--- src/rtl/pio_out_driver.sv ---
// pio_out_driver: Avalon-MM master for a single-channel output PIO slave.
// Converts each accepted valid/ready command into exactly one bus transaction,
// returns a one-cycle response and keeps a shadow of the expected PIO output.
//
// Ports:
//   clk, reset_n        clock (rising edge), asynchronous active-low reset
//   cmd_valid_i         command request
//   cmd_ready_o         command accepted when high (IDLE only)
//   cmd_op_i            0 WRITE, 1 SET, 2 CLEAR, 3 READ
//   cmd_data_i          data for WRITE
//   rsp_valid_o         one-cycle completion pulse
//   rsp_data_o          read data for READ, 0 otherwise; held until next response
//   rsp_mismatch_o      with rsp_valid_o: READ data differed from the old shadow
//   shadow_o            expected PIO output value
//   m_address_o, m_chipselect_o, m_write_n_o, m_writedata_o, m_readdata_i
//                       Avalon-MM master signals (map: 0 data, 4 set, 5 clear)
module pio_out_driver #(
    parameter int unsigned DATA_W       = 1,
    parameter int unsigned READ_LATENCY = 0
) (
    input  logic              clk,
    input  logic              reset_n,
    input  logic              cmd_valid_i,
    output logic              cmd_ready_o,
    input  logic [1:0]        cmd_op_i,
    input  logic [DATA_W-1:0] cmd_data_i,
    output logic              rsp_valid_o,
    output logic [DATA_W-1:0] rsp_data_o,
    output logic              rsp_mismatch_o,
    output logic [DATA_W-1:0] shadow_o,
    output logic [2:0]        m_address_o,
    output logic              m_chipselect_o,
    output logic              m_write_n_o,
    output logic [DATA_W-1:0] m_writedata_o,
    input  logic [DATA_W-1:0] m_readdata_i
);

    localparam int unsigned CNT_W = 2;

    typedef enum logic [1:0] {
        IDLE  = 2'd0,
        ISSUE = 2'd1,
        WAIT  = 2'd2,
        RESP  = 2'd3
    } state_e;

    typedef enum logic [1:0] {
        OP_WRITE = 2'd0,
        OP_SET   = 2'd1,
        OP_CLEAR = 2'd2,
        OP_READ  = 2'd3
    } op_e;

    state_e             state_q, state_d;
    op_e                op_q, op_d;
    logic [DATA_W-1:0]  data_q, data_d;
    logic [CNT_W-1:0]   cnt_q, cnt_d;
    logic               ready_q, ready_d;
    logic               rsp_valid_q, rsp_valid_d;
    logic [DATA_W-1:0]  rsp_data_q, rsp_data_d;
    logic               mismatch_q, mismatch_d;
    logic [DATA_W-1:0]  shadow_q, shadow_d;
    logic [2:0]         addr_q, addr_d;
    logic               cs_q, cs_d;
    logic               write_n_q, write_n_d;
    logic [DATA_W-1:0]  wdata_q, wdata_d;
    logic               enter_resp;

    // State and output registers
    always_ff @(posedge clk or negedge reset_n) begin
        if (!reset_n) begin
            state_q     <= IDLE;
            op_q        <= OP_WRITE;
            data_q      <= '0;
            cnt_q       <= '0;
            ready_q     <= 1'b1;
            rsp_valid_q <= 1'b0;
            rsp_data_q  <= '0;
            mismatch_q  <= 1'b0;
            shadow_q    <= '0;
            addr_q      <= 3'd0;
            cs_q        <= 1'b0;
            write_n_q   <= 1'b1;
            wdata_q     <= '0;
        end else begin
            state_q     <= state_d;
            op_q        <= op_d;
            data_q      <= data_d;
            cnt_q       <= cnt_d;
            ready_q     <= ready_d;
            rsp_valid_q <= rsp_valid_d;
            rsp_data_q  <= rsp_data_d;
            mismatch_q  <= mismatch_d;
            shadow_q    <= shadow_d;
            addr_q      <= addr_d;
            cs_q        <= cs_d;
            write_n_q   <= write_n_d;
            wdata_q     <= wdata_d;
        end
    end

    // Next-state and next-output logic
    always_comb begin
        state_d    = state_q;
        op_d       = op_q;
        data_d     = data_q;
        cnt_d      = cnt_q;
        rsp_data_d = rsp_data_q;
        shadow_d   = shadow_q;
        mismatch_d = 1'b0;
        // Bus defaults to idle, so it is only active in the cycle after accept
        addr_d     = 3'd0;
        cs_d       = 1'b0;
        write_n_d  = 1'b1;
        wdata_d    = '0;

        case (state_q)
            IDLE: begin
                if (cmd_valid_i) begin
                    op_d    = op_e'(cmd_op_i);
                    data_d  = cmd_data_i;
                    state_d = ISSUE;
                    cs_d    = 1'b1;
                    case (op_e'(cmd_op_i))
                        OP_WRITE: begin
                            write_n_d = 1'b0;
                            wdata_d   = cmd_data_i;
                        end
                        OP_SET: begin
                            addr_d    = 3'd4;
                            write_n_d = 1'b0;
                            wdata_d   = DATA_W'(1);
                        end
                        OP_CLEAR: begin
                            addr_d    = 3'd5;
                            write_n_d = 1'b0;
                            wdata_d   = DATA_W'(1);
                        end
                        default: ;
                    endcase
                end
            end
            ISSUE: begin
                if (op_q == OP_READ && READ_LATENCY != 0) begin
                    state_d = WAIT;
                    cnt_d   = '0;
                end else begin
                    state_d = RESP;
                end
            end
            WAIT: begin
                if (cnt_q == CNT_W'(READ_LATENCY - 1)) begin
                    state_d = RESP;
                end else begin
                    cnt_d = cnt_q + CNT_W'(1);
                end
            end
            RESP: begin
                state_d = IDLE;
            end
            default: begin
                state_d = IDLE;
            end
        endcase

        // Read data is sampled on the edge that enters RESP
        enter_resp = (state_d == RESP) && (state_q != RESP);
        if (enter_resp) begin
            rsp_data_d = '0;
            case (op_q)
                OP_WRITE: shadow_d = data_q;
                OP_SET:   shadow_d = DATA_W'(1);
                OP_CLEAR: shadow_d = '0;
                default: begin
                    rsp_data_d = m_readdata_i;
                    mismatch_d = (m_readdata_i != shadow_q);
                    shadow_d   = m_readdata_i;
                end
            endcase
        end

        ready_d     = (state_d == IDLE);
        rsp_valid_d = enter_resp;
    end

    assign cmd_ready_o    = ready_q;
    assign rsp_valid_o    = rsp_valid_q;
    assign rsp_data_o     = rsp_data_q;
    assign rsp_mismatch_o = mismatch_q;
    assign shadow_o       = shadow_q;
    assign m_address_o    = addr_q;
    assign m_chipselect_o = cs_q;
    assign m_write_n_o    = write_n_q;
    assign m_writedata_o  = wdata_q;

endmodule

--- config.mk ---
export PLATFORM = asap7
export DESIGN_NAME = pio_out_driver
export DESIGN_NICKNAME = d
export VERILOG_FILES = /design/src/rtl/pio_out_driver.sv
export SDC_FILE = /design/constraint.sdc
export NUM_CORES = 1
export LEC_CHECK = 0
export BUFFER_PORTS_ARGS = -buffer_cell BUFx4_ASAP7_75t_R
export CAP_MARGIN = 20
export CORE_UTILIZATION = 53
export CORNER = TC
export DETAILED_ROUTE_END_ITERATION = 7
export PLACE_DENSITY_LB_ADDON = 0.15
export SYNTH_ARGS = -nofsm -noshare
export SYNTH_HDL_FRONTEND = slang
export SYNTH_SLANG_ARGS = --single-unit
--- constraint.sdc ---
# times in ps, capacitances in fF
create_clock -name clk -period 293 [get_ports clk]
set_clock_uncertainty 20 [all_clocks]
set_input_delay 58.6 -clock clk [delete_from_list [all_inputs] [get_ports clk]]
set_output_delay 58.6 -clock clk [all_outputs]
set_load 3 [all_outputs]
# Word-level counts from Yosys, hierarchy flattened
# Cells that the tools add are included.
[totals]
out_inout_bits = 11
register_bits = 18
[classes]
muxes = 18
addsub = 1
eq_ne = 11
bitwise_logic = 1
reduce_logical = 10
[ops]
columns = ["operator", "n"]
rows = [
  ["2-bit equality test (second input constant)", 6],
  ["1-bit two-way mux", 10],
  ["2-bit logical NOT", 4],
  ["2-bit one-hot mux with 4 select lines", 1],
  ["2-bit by 1-bit equality test with 1-bit output (second input constant)", 3],
  ["3-bit two-way mux", 2],
  ["3-bit one-hot mux with 2 select lines", 1],
  ["3-bit OR reduction", 2],
  ["2-bit two-way mux", 2],
  ["2-bit AND reduction", 2],
  ["1-bit one-hot mux with 3 select lines", 1],
  ["2-bit by 1-bit adder with 2-bit output (second input constant)", 1],
  ["2-bit inequality test (second input constant)", 1],
  ["1-bit one-hot mux with 2 select lines", 1],
  ["2-bit OR reduction", 1],
  ["1-bit logical AND", 1],
  ["1-bit inequality test", 1],
  ["1-bit NOT", 1],
]

# Longest topological paths before layout
# Gate-level depths: netlist (run 1).
[depth]
depth_word = 6
depth_mapped = 5

# Worst setup path before layout (run 1)
# No wires, ideal clock.
[synth_path]
kind = "reg-to-reg"
startpoint = "reg state_q[0]"
endpoint = "reg mismatch_q, in the netlist rsp_mismatch_o"
setup_ps = 18.9
n_path_buf = 0
required_ps = 254.1
synth_period_minus_slack_ps = 216.5
path_stages_with_launch = 5
t_arrival_ps = 177.5
setup_slack_ps = 76.5
path_cell_list = "DFFASRHQNx1 -> INVx2 -> OR4x1 -> NAND2x2 -> AND3x4"
[synth_via]
elab_chain_cells = 5
word_cells_on_any_way = 11
[synth_rtl]
columns = ["item", "line", "rtl"]
rows = [
  ["start, declared", "54", "state_e state_q, state_d;"],
  ["start signal, assigned", "86", "state_q <= state_d;"],
  ["2-bit equality test, or another cell as far along", "117", "case (state_q)"],
  ["2-bit one-hot mux with 4 select lines", "117", ""],
  ["2-bit equality test", "167", "enter_resp = (state_d == RESP) && (state_q != RESP);"],
  ["1-bit logical AND (*)", "167", ""],
  ["via enter_resp", "67", "logic enter_resp;"],
  ["1-bit two-way mux (*)", "168", "if (enter_resp) begin"],
  ["via mismatch_d", "61", "logic mismatch_q, mismatch_d;"],
  ["end signal, assigned", "93", "mismatch_q <= mismatch_d;"],
  ["end, declared", "61", ""],
]
# Mark *: on every way through the listed nets, which the timed path passes. The rest lies on a longest branch.
# A chain may end at the register's enable or synchronous reset.

# Final worst setup path (run 1)
[layout_path]
startpoint = "reg shadow_q, in the netlist shadow_o"
endpoint = "out shadow_o"
[layout_rtl]
columns = ["item", "line", "rtl"]
rows = [
  ["start, declared", "62", "logic [DATA_W-1:0] shadow_q, shadow_d;"],
  ["start signal, assigned", "94", "shadow_q <= shadow_d;"],
  ["end, declared", "30", "output logic [DATA_W-1:0] shadow_o,"],
]
# No word-level cell between the ends.

==> results of run 1 <==
-- power breakdown --
part           switching (mW)  internal, mW  total [mW]
Clock                  0.0201        0.0139      0.0340
Combinational          0.0622        0.0610       0.123
Sequential             0.0171        0.0933       0.110
Total                  0.0994         0.168       0.268
-- worst register-to-register path, stage by stage (launching register included) --
cell and delay, ps:
DFFASRHQNx1 77, INVx2 19, OR4x1 48, NAND2x2 23
AND3x4 29
-- cell usage after synthesis --
library cell	instances	area [µm²]
DFFASRHQNx1	17	6.44
INVx1	14	0.612
NAND2x1	5	0.437
AND3x1	4	0.350
AO21x2	4	0.408
NOR2x1	4	0.350
AND2x2	2	0.175
AO21x1	2	0.175
AOI21x1	2	0.233
INVx2	2	0.117
AND3x4	1	0.204
AND4x1	1	0.102
AO22x1	1	0.131
BUFx2	1	0.0729
INVx4	1	0.0875
NAND2x2	1	0.146
OA21x2	1	0.102
OAI21x1	1	0.117
OR2x2	1	0.0875
OR3x2	1	0.102
OR4x1	1	0.102
TIEHIx1	1	0.0437
TIELOx1	1	0.0437
XNOR2x2	1	0.160
XOR2x2	1	0.160
-- area by class of cell --
cell class / instances / area, µm² / area share (%)
Sequential cell: 17 / 6.44 / 44.4
Multi-Input combinational cell: 34 / 3.54 / 24.4
Timing Repair Buffer: 17 / 1.71 / 11.7
Tap cell: 32 / 0.933 / 6.43
Inverter: 17 / 0.816 / 5.62
Tie cell: 18 / 0.787 / 5.42
Clock buffer: 4 / 0.292 / 2.01
-- kinds of logic (layout without fill, tap and decap cells) --
logic type | count (synthesis) | after routing | synth area share, %
AND/OR/NAND/NOR | 21 | 21 | 18.8
buffers and inverters | 18 | 38 | 8.11
flip-flops | 17 | 17 | 58.8
AO/OA/AOI/OAI | 11 | 11 | 10.6
other | 2 | 18 | 0.798
XOR/XNOR | 2 | 2 | 2.93
-- stage by stage --
step | worst slack, ps | hold slack, ps | power (mW)
4_1_cts | 58.5 | 9.78 | 0.269
5_1_grt | 52.4 | 7.17 | 0.278
3_3_place_gp | 68.1 | 39.6 | 0.235
2_1_floorplan | 76.5 | 11.9 | 0.203
6_report | 59.8 | 9.07 | 0.268
3_5_place_dp | 66.4 | 41.2 | 0.236
-- metal layers --
metal,global-route usage (%),vias to the layer above,wire [µm]
M1,-,268,-
M2,9.59,354,55
M3,11.2,30,85
M4,2.80,16,12
M5,2.46,0,9
M6,0,0,0
M7,0,-,0
-- cell usage in the layout, fill, tap and decap left out, types with 4 or more instances in the layout --
| master | synthesis | routed |
|---|---|---|
| BUFx4 | 0 | 16 |
| AO21x2 | 4 | 4 |
| INVx1 | 14 | 14 |
| DFFASRHQNx1 | 17 | 17 |
| BUFx2 | 1 | 5 |
| AND3x1 | 4 | 4 |
| TIEHIx1 | 1 | 17 |
| NAND2x1 | 5 | 5 |
| NOR2x1 | 4 | 4 |
-- what timing repair did --
item                                    in CTS  in global routing
endpoints found under the hold margin       15                  0
endpoints found under the setup margin       0                  0
resized for setup                            0                  0
hold buffers                                 1                  0
setup buffers                                0                  0
-- flip-flops by register name, summed over array words and instances, names as in the netlist, 2 cells and up --
| name | cells |
|---|---|
| cnt_q | 2 |
| op_q | 2 |
| state_q | 2 |
| m_address_o | 2 |
-- final timing paths --
path	slack, ps	depth (start not counted)	to
max in group asynchronous	208	2	m_write_n_o
worst max-delay path	60	2	shadow_o
worst min-delay path	9	2	rsp_mismatch_o
worst min register to register	41	1	cnt_q[1]
min in group clk	20	3	m_writedata_o
worst max register to register	63	4	rsp_mismatch_o
==> impl_metrics.env, run 1 <==
export IMPL_hpwl_um=132
export IMPL_critPathLaunch="shadow_o"
export IMPL_vias_per_cell=4.81
export IMPL_netlist_area_um2=11.0
export IMPL_min_period_ps=233
export IMPL_die_width_um=6.55
export IMPL_placed_cell_area_um2=14.2
export IMPL_ys_seq_elements=17
export IMPL_crit_slowest_cell="DFFASRHQNx1"
export IMPL_hold_violations=0
export IMPL_crit_path_cell_trace="INVx1 > BUFx4"
export IMPL_cts_tree="done"
export IMPL_dpl_cell_count=134
export IMPL_clock_fmax_ghz=4.29
export IMPL_r2r_start="state_q[0]"
export IMPL_fin_crit_sh_pct=79.6
export IMPL_fin_nets=115
export IMPL_fin_util_pct=75.0
export IMPL_peakVddDrop_mv=5.21
export IMPL_ys_types=25
export IMPL_wl_per_cell_um=1.17
export IMPL_netlist_instances=71
export IMPL_io_pins=18
export IMPL_fin_cells=139
export IMPL_drive_above_1_share_pct=34.6
export IMPL_syn_avg_cell_area_um2=0.154
export IMPL_start_util_pct=56.6
export IMPL_leakagePower_nw=9.61
export IMPL_insertion_delay_ps=43
export IMPL_fp_row_count=16
export IMPL_yosys_warnings=1
export IMPL_antenna_cells=0
export IMPL_synth_seq_area_share_pct=58.8
export IMPL_gp_congestion=0.473
export IMPL_overflow=0
export IMPL_port_buffers=16
export IMPL_drt_total_wl_um=162
export IMPL_root_buffer="BUFx2"
export IMPL_status="complete, no violations"
export IMPL_grt_max_degree=18
export IMPL_die_height_um=6.55
export IMPL_cts_inserted_buffers=3
export IMPL_p_per_area_nw_per_um2=18400
export IMPL_slew_headroom_pct=84.4
export IMPL_dieArea_um2=42.9
export IMPL_cp_required_ps=214
export IMPL_end_kind="primary output"
export IMPL_htree_levels=1
export IMPL_critPathTopFamily="flip-flops"
export IMPL_clkSinkCount=17
export IMPL_worstPathArrival_ps=155
export IMPL_coreArea_um2=19.4
export IMPL_setup_violations=0
export IMPL_fin_setup_tns_ps=0
export IMPL_drtPass1Iterations=2
export IMPL_grt_pass1_wl_um=283
export IMPL_drc_errors=0
export IMPL_rsz0062_at_grt="no"
export IMPL_clock_path_buffers=2
export IMPL_maxSlewViolCount=0
export IMPL_route_vias_total=668
export IMPL_postRouteAntennaNets=0
export IMPL_worstMarginPinSlew_ps=50.0
export IMPL_crit_path_start_kind="register"
export IMPL_worstPathMaxFanout=2
export IMPL_crit_buf_inv=2
export IMPL_cp_slowest_stage_delay_ps=66
export IMPL_hold_class="primary input to async pin"
export IMPL_stdcell_area_um2=14.5
export IMPL_cap_violations=0
export IMPL_drtIter0Drc=11
export IMPL_cts_clk_slew_worst_paths_ps=28
export IMPL_first_global_vias=698
export IMPL_path_class="register to primary output"
export IMPL_fillers=102
export IMPL_synthToLayoutAreaGrowth_pct=32.4
export IMPL_grtUsageTotal_pct=5.32
(Power assumes the default switching activity.)
==> inputs of run 2 (changes only) <==
- ABC_AREA: not set -> 1
- CORE_UTILIZATION: 53 -> 54
- clock period: 293 -> 240 ps (I/O delays scaled with it)
==> run 2 against run 1 <==
Sequential power rose by 24%. Critical path type unchanged. Hold slack got worse by 4.6 ps. Global-route usage rose by 0.63 points. Final cell count rose by 12%. Utilization fell by 1.1 points. Count of clock-buffer cells in the layout fell by 1. Sequential cell count did not move. Sequential share of layout area fell by 3.5 points. Largest cell class unchanged.
==> impl_metrics.env, run 2 <==
export IMPL_status="complete, no violations"
export IMPL_ys_seq_elements=17
export IMPL_p_seq_share_pct=39.3
export IMPL_start_util_pct=55.8
export IMPL_r2r_cells=3
export IMPL_p_comb_share_pct=48.1
export IMPL_worstPathMaxFanout=3
export IMPL_hpwl_um=142
export IMPL_hold_class="primary input to register"
export IMPL_pwr_share_clk_pct=12.6
export IMPL_drc_errors=0
export IMPL_r2r_slack_ps=23
export IMPL_worstMarginPinSlew_ps=65.8
export IMPL_netSwitchingPower_mw=0.145
export IMPL_drt_total_wl_um=178
export IMPL_synth_area_leaders="DFFASRHQNx1, NAND2x1, OAI21x1, INVx1, NOR2x1"
export IMPL_yosysMostFrequentCell="INVx1"
export IMPL_r2r_start="state_q[1]"
export IMPL_hold_end="m_writedata_o"
export IMPL_htree_levels=1
export IMPL_clock_fmax_ghz=4.30
export IMPL_postRouteAntennaNets=0
export IMPL_p_per_area_nw_per_um2=22000
export IMPL_cts_inserted_buffers=3
export IMPL_intPower_mw=0.202
export IMPL_fin_util_pct=73.9
export IMPL_netlist_area_um2=11.9
export IMPL_end_kind="primary output"
export IMPL_hold_start="cmd_data_i"
export IMPL_cp_required_ps=172
export IMPL_slew_headroom_pct=79.5
export IMPL_cap_violations=0
export IMPL_maxSlewViolCount=0
export IMPL_yosys_top_cells_count="INVx1, DFFASRHQNx1, NAND2x1"
export IMPL_synthToLayoutAreaGrowth_pct=32.4
export IMPL_grtUsageTotal_pct=5.94
export IMPL_route_vias_total=713
export IMPL_coreArea_um2=21.3
export IMPL_setup_violations=0
export IMPL_peakVddDrop_mv=7.27
export IMPL_die_width_um=6.69
export IMPL_crit_slowest_cell="DFFASRHQNx1"
export IMPL_synth_top_area_share_pct=54.2
export IMPL_synth_main_ff_cell="DFFASRHQNx1"
export IMPL_rsz0062_at_grt="no"
export IMPL_fin_crit_sh_pct=96.9
export IMPL_cts_tree="done"
export IMPL_drtPass1Iterations=3
export IMPL_clkSinkCount=17
export IMPL_cp_slowest_stage_delay_ps=70
export IMPL_drtIter0Drc=1
export IMPL_p_sw_share_pct=41.7
export IMPL_fin_nets=129
export IMPL_vias_per_cell=4.60
export IMPL_fp_row_count=17
export IMPL_overflow=0
export IMPL_leakagePower_nw=10.4
export IMPL_hold_violations=0
export IMPL_grt_max_degree=16
export IMPL_fin_setup_tns_ps=0
export IMPL_die_height_um=6.69
export IMPL_port_buffers=16
export IMPL_antenna_cells=0
export IMPL_syn_avg_cell_area_um2=0.149
export IMPL_insertion_delay_ps=46
export IMPL_async_reset_ff_share_pct=100
export IMPL_netlist_instances=80
export IMPL_wl_per_cell_um=1.15
export IMPL_io_pins=18
export IMPL_drive_above_1_share_pct=30.6
export IMPL_worstPathArrival_ps=165
export IMPL_synth_area_leader_cell="DFFASRHQNx1"
export IMPL_r2r_end="m_address_o[0]"
export IMPL_first_global_vias=762
export IMPL_clock_path_buffers=2
export IMPL_crit_path_start_kind="register"
export IMPL_min_period_ps=233
export IMPL_ys_types=20
export IMPL_synth_seq_area_share_pct=54.2
export IMPL_root_buffer="BUFx2"
export IMPL_crit_path_cell_trace="INVx2 > BUFx4"
export IMPL_yosys_warnings=1
export IMPL_cts_clk_slew_worst_paths_ps=33
export IMPL_path_class="register to primary output"
export IMPL_gp_congestion=0.470
export IMPL_dieArea_um2=44.8
export IMPL_layout_common_cells="INVx1, DFFASRHQNx1, TIEHIx1"
export IMPL_grt_pass1_wl_um=317
export IMPL_hold_depth=3
run 2: changes by cell type after synthesis, sizes merged, moves of 2 or more:
cell   previous run  this run
OAI21             1         8
AND3              5         2
AO21              6         0
NAND2             6        16
INV              17        19
NOR2              4         8
run 2: critical path, delay by kind of cell, from the launching register on:
| family | cells | cell delay, ps |
|---|---|---|
| buf+inv | 2 | 49 |
| flops | 1 | 70 |
run 2: cells by family after synthesis:
family	share of synthesized area [%]
and+or+nand+nor	23.5
buffers and inverters	10.0
DFF	54.2
AOI/OAI and AO/OA	8.82
xor gates and xnor gates	2.70
other	0.735
run 2: layout make-up:
cell class	count	area [µm²]
sequential	17	6.44
fill	115	5.57
multi-input combinational	40	4.17
timing repair buffer	23	2.17
tap	34	0.991
inverter	19	0.875
tie	18	0.787
clock buffer	3	0.219
clock inverter	1	0.0875
run 2: worst max-delay path by stage:
stage | start | end | slack, ps
3_5_place_dp | state_q[1] | op_q[1] | 23
5_1_grt | shadow_o | shadow_o | 2
6_report | shadow_o | shadow_o | 7
4_1_cts | shadow_o | shadow_o | 0.5
3_3_place_gp | state_q[1] | op_q[1] | 29
2_1_floorplan | state_q[0] | op_q[1] | 31
run 2: power by group through the flow:
stage / combinational [mW] / clock, mW / sequential [mW]
detailed placement: 0.162 / 0 / 0.139
finish: 0.167 / 0.0438 / 0.136
global placement: 0.161 / 0 / 0.138
CTS: 0.168 / 0.0444 / 0.136
floorplan: 0.123 / 0 / 0.140
global route: 0.175 / 0.0470 / 0.138
run 2: through the flow:
stage / area (µm²) / instances / power (mW) / hold slack, ps / setup WS (ps)
after global routing: 15.7 / 155 / 0.361 / 2.10 / 2.02
final: 15.7 / 155 / 0.347 / 4.44 / 7.33
after detailed placement: 15.0 / 145 / 0.302 / 36.5 / 23.4
after global placement: 15.0 / 145 / 0.300 / 36.6 / 28.7
after floorplan: 12.6 / 96 / 0.264 / 1.33 / 30.5
after CTS: 15.7 / 154 / 0.348 / 1.68 / 0.492
run 2: per-layer routing:
layer / track usage, % / vias to the layer above / wire length, µm
M7: 0 / - / 0
M6: 0 / 0 / 0
M5: 3.48 / 0 / 9
M4: 2.43 / 14 / 17
M3: 12.0 / 37 / 97
M2: 11.5 / 370 / 53
M1: - / 292 / -
run 2: repair_timing:
item	CTS	global route
setup buffers	1	0
endpoints found under the setup margin	1	1
hold endpoints to repair	18	2
hold buffers	4	1
resized for setup	0	1
==> inputs of run 3 (changes only) <==
- MAX_ROUTING_LAYER: not set -> M5
==> run 3 against run 2 <==
Clock power rose by 30%. Largest power group unchanged. Die area unchanged. Critical path type unchanged. Sequential share of layout area up 0.11 points.
==> impl_metrics.env, run 3 (synthesized netlist as in run 2, its figures left out) <==
export IMPL_cts_clk_slew_worst_paths_ps=31
export IMPL_path_class="register to primary output"
export IMPL_intPower_mw=0.215
export IMPL_worstMarginPinSlew_ps=67.0
export IMPL_route_vias_total=739
export IMPL_placed_cell_area_um2=15.0
export IMPL_hold_class="primary input to async pin"
export IMPL_rsz0062_at_grt="no"
export IMPL_fp_row_count=17
export IMPL_port_buffers=16
export IMPL_wl_per_cell_um=1.13
export IMPL_start_util_pct=55.8
export IMPL_io_pins=18
export IMPL_r2r_slack_ps=27
export IMPL_routed_wl_m4_um=15
export IMPL_fin_cells=153
export IMPL_min_period_ps=232
export IMPL_gp_congestion=0.504
export IMPL_r2r_end="m_address_o[0]"
export IMPL_drtIter0Drc=1
export IMPL_m3WireLength_um=94
export IMPL_slew_headroom_pct=79.1
export IMPL_postRouteAntennaNets=0
export IMPL_drt_total_wl_um=173
export IMPL_synthToLayoutAreaGrowth_pct=32.0
export IMPL_htree_levels=1
export IMPL_grt_pass1_wl_um=300
export IMPL_setup_violations=0
export IMPL_drive_above_1_share_pct=29.4
export IMPL_fin_util_pct=73.7
export IMPL_worstPathArrival_ps=164
export IMPL_maxUsedRoutingLayer="M5"
export IMPL_antenna_cells=0
export IMPL_first_global_vias=735
export IMPL_dieArea_um2=44.8
export IMPL_finalPower_mw=0.356
export IMPL_peakVddDrop_mv=7.34
export IMPL_status="complete, no violations"
export IMPL_dpl_cell_count=145
export IMPL_fin_crit_sh_pct=96.9
export IMPL_root_buffer="BUFx2"
export IMPL_p_seq_share_pct=38.4
export IMPL_r2r_start="state_q[1]"
export IMPL_hold_violations=0
export IMPL_worstPathMaxFanout=3
export IMPL_end_kind="primary output"
export IMPL_p_sw_share_pct=39.8
export IMPL_cts_inserted_buffers=3
export IMPL_p_comb_share_pct=45.6
export IMPL_leakagePower_nw=10.4
export IMPL_cp_required_ps=172
export IMPL_postCtsSetupBuffers=0
export IMPL_hpwl_um=139
export IMPL_wl_m2_um=53
export IMPL_drc_errors=0
export IMPL_vias_per_cell=4.83
export IMPL_fin_setup_tns_ps=0
export IMPL_clock_fmax_ghz=4.30
export IMPL_pre_cts_slack_ps=25.6
export IMPL_clkSinkCount=17
export IMPL_setup_slack_ps=7.51
export IMPL_p_per_area_nw_per_um2=22700
export IMPL_grt_max_degree=16
export IMPL_whs_ps=2.88
export IMPL_clock_path_buffers=2
export IMPL_fin_nets=127
export IMPL_r2r_cells=3
export IMPL_fillers=123
export IMPL_netSwitchingPower_mw=0.142
export IMPL_die_height_um=6.69
export IMPL_drtPass1Iterations=2
export IMPL_layout_common_cells="INVx1, DFFASRHQNx1, TIEHIx1"
export IMPL_pwr_share_clk_pct=16.0
export IMPL_coreArea_um2=21.3
export IMPL_die_width_um=6.69
export IMPL_maxSlewViolCount=0
export IMPL_insertion_delay_ps=45
export IMPL_cap_violations=0
export IMPL_cts_tree="done"
export IMPL_overflow=0
export IMPL_grtUsageTotal_pct=7.42
export IMPL_crit_path_start_kind="register"
export IMPL_stdcell_area_um2=15.7
## run 3: worst max-delay path, stage by stage (launching register included)
cell,delay (ps)
DFFASRHQNx1,71
INVx2,19
BUFx4,30
## run 3: repair_timing
item | 4_1_cts | 5_1_grt
gates resized for setup | 1 | 0
setup endpoints to repair | 1 | 0
hold buffers | 4 | 0
hold endpoints to repair | 18 | 0
## run 3: layer usage
layer / track usage [%] / vias up
M1: - / 288
M4: 2.24 / 14
M3: 11.7 / 37
M2: 10.6 / 400
M5: 3.48 / 0
M6: - / 0
M7: - / -
## run 3: how the worst max path moves through the flow
stage / end / slack (ps) / cells after the start / startpoint
floorplan: op_q[1] / 31 / 4 / state_q[0]
global placement: op_q[1] / 29 / 3 / state_q[1]
detailed placement: op_q[1] / 26 / 3 / state_q[1]
CTS: shadow_o / 6 / 2 / shadow_o
global route: shadow_o / 2 / 2 / shadow_o
finish: shadow_o / 8 / 2 / shadow_o
## run 3: power by group through the flow
stage	Clock (mW)	Combinational, mW	Sequential [mW]
finish	0.0571	0.162	0.137
global route	0.0601	0.171	0.139
CTS	0.0575	0.164	0.137
detailed placement	0	0.162	0.139
global placement	0	0.161	0.138
floorplan	0	0.123	0.140
## run 3: area by class of cell
| cell class | instances | area, µm² | share of cell area, % |
|---|---|---|---|
| tie cells | 18 | 0.787 | 5.01 |
| clock buffers | 4 | 0.423 | 2.69 |
| flip-flops and latches | 17 | 6.44 | 41.0 |
| well taps | 34 | 0.991 | 6.31 |
| multi-input cells | 40 | 4.17 | 26.6 |
| inverters | 19 | 0.875 | 5.57 |
| repair buffers | 21 | 2.01 | 12.8 |
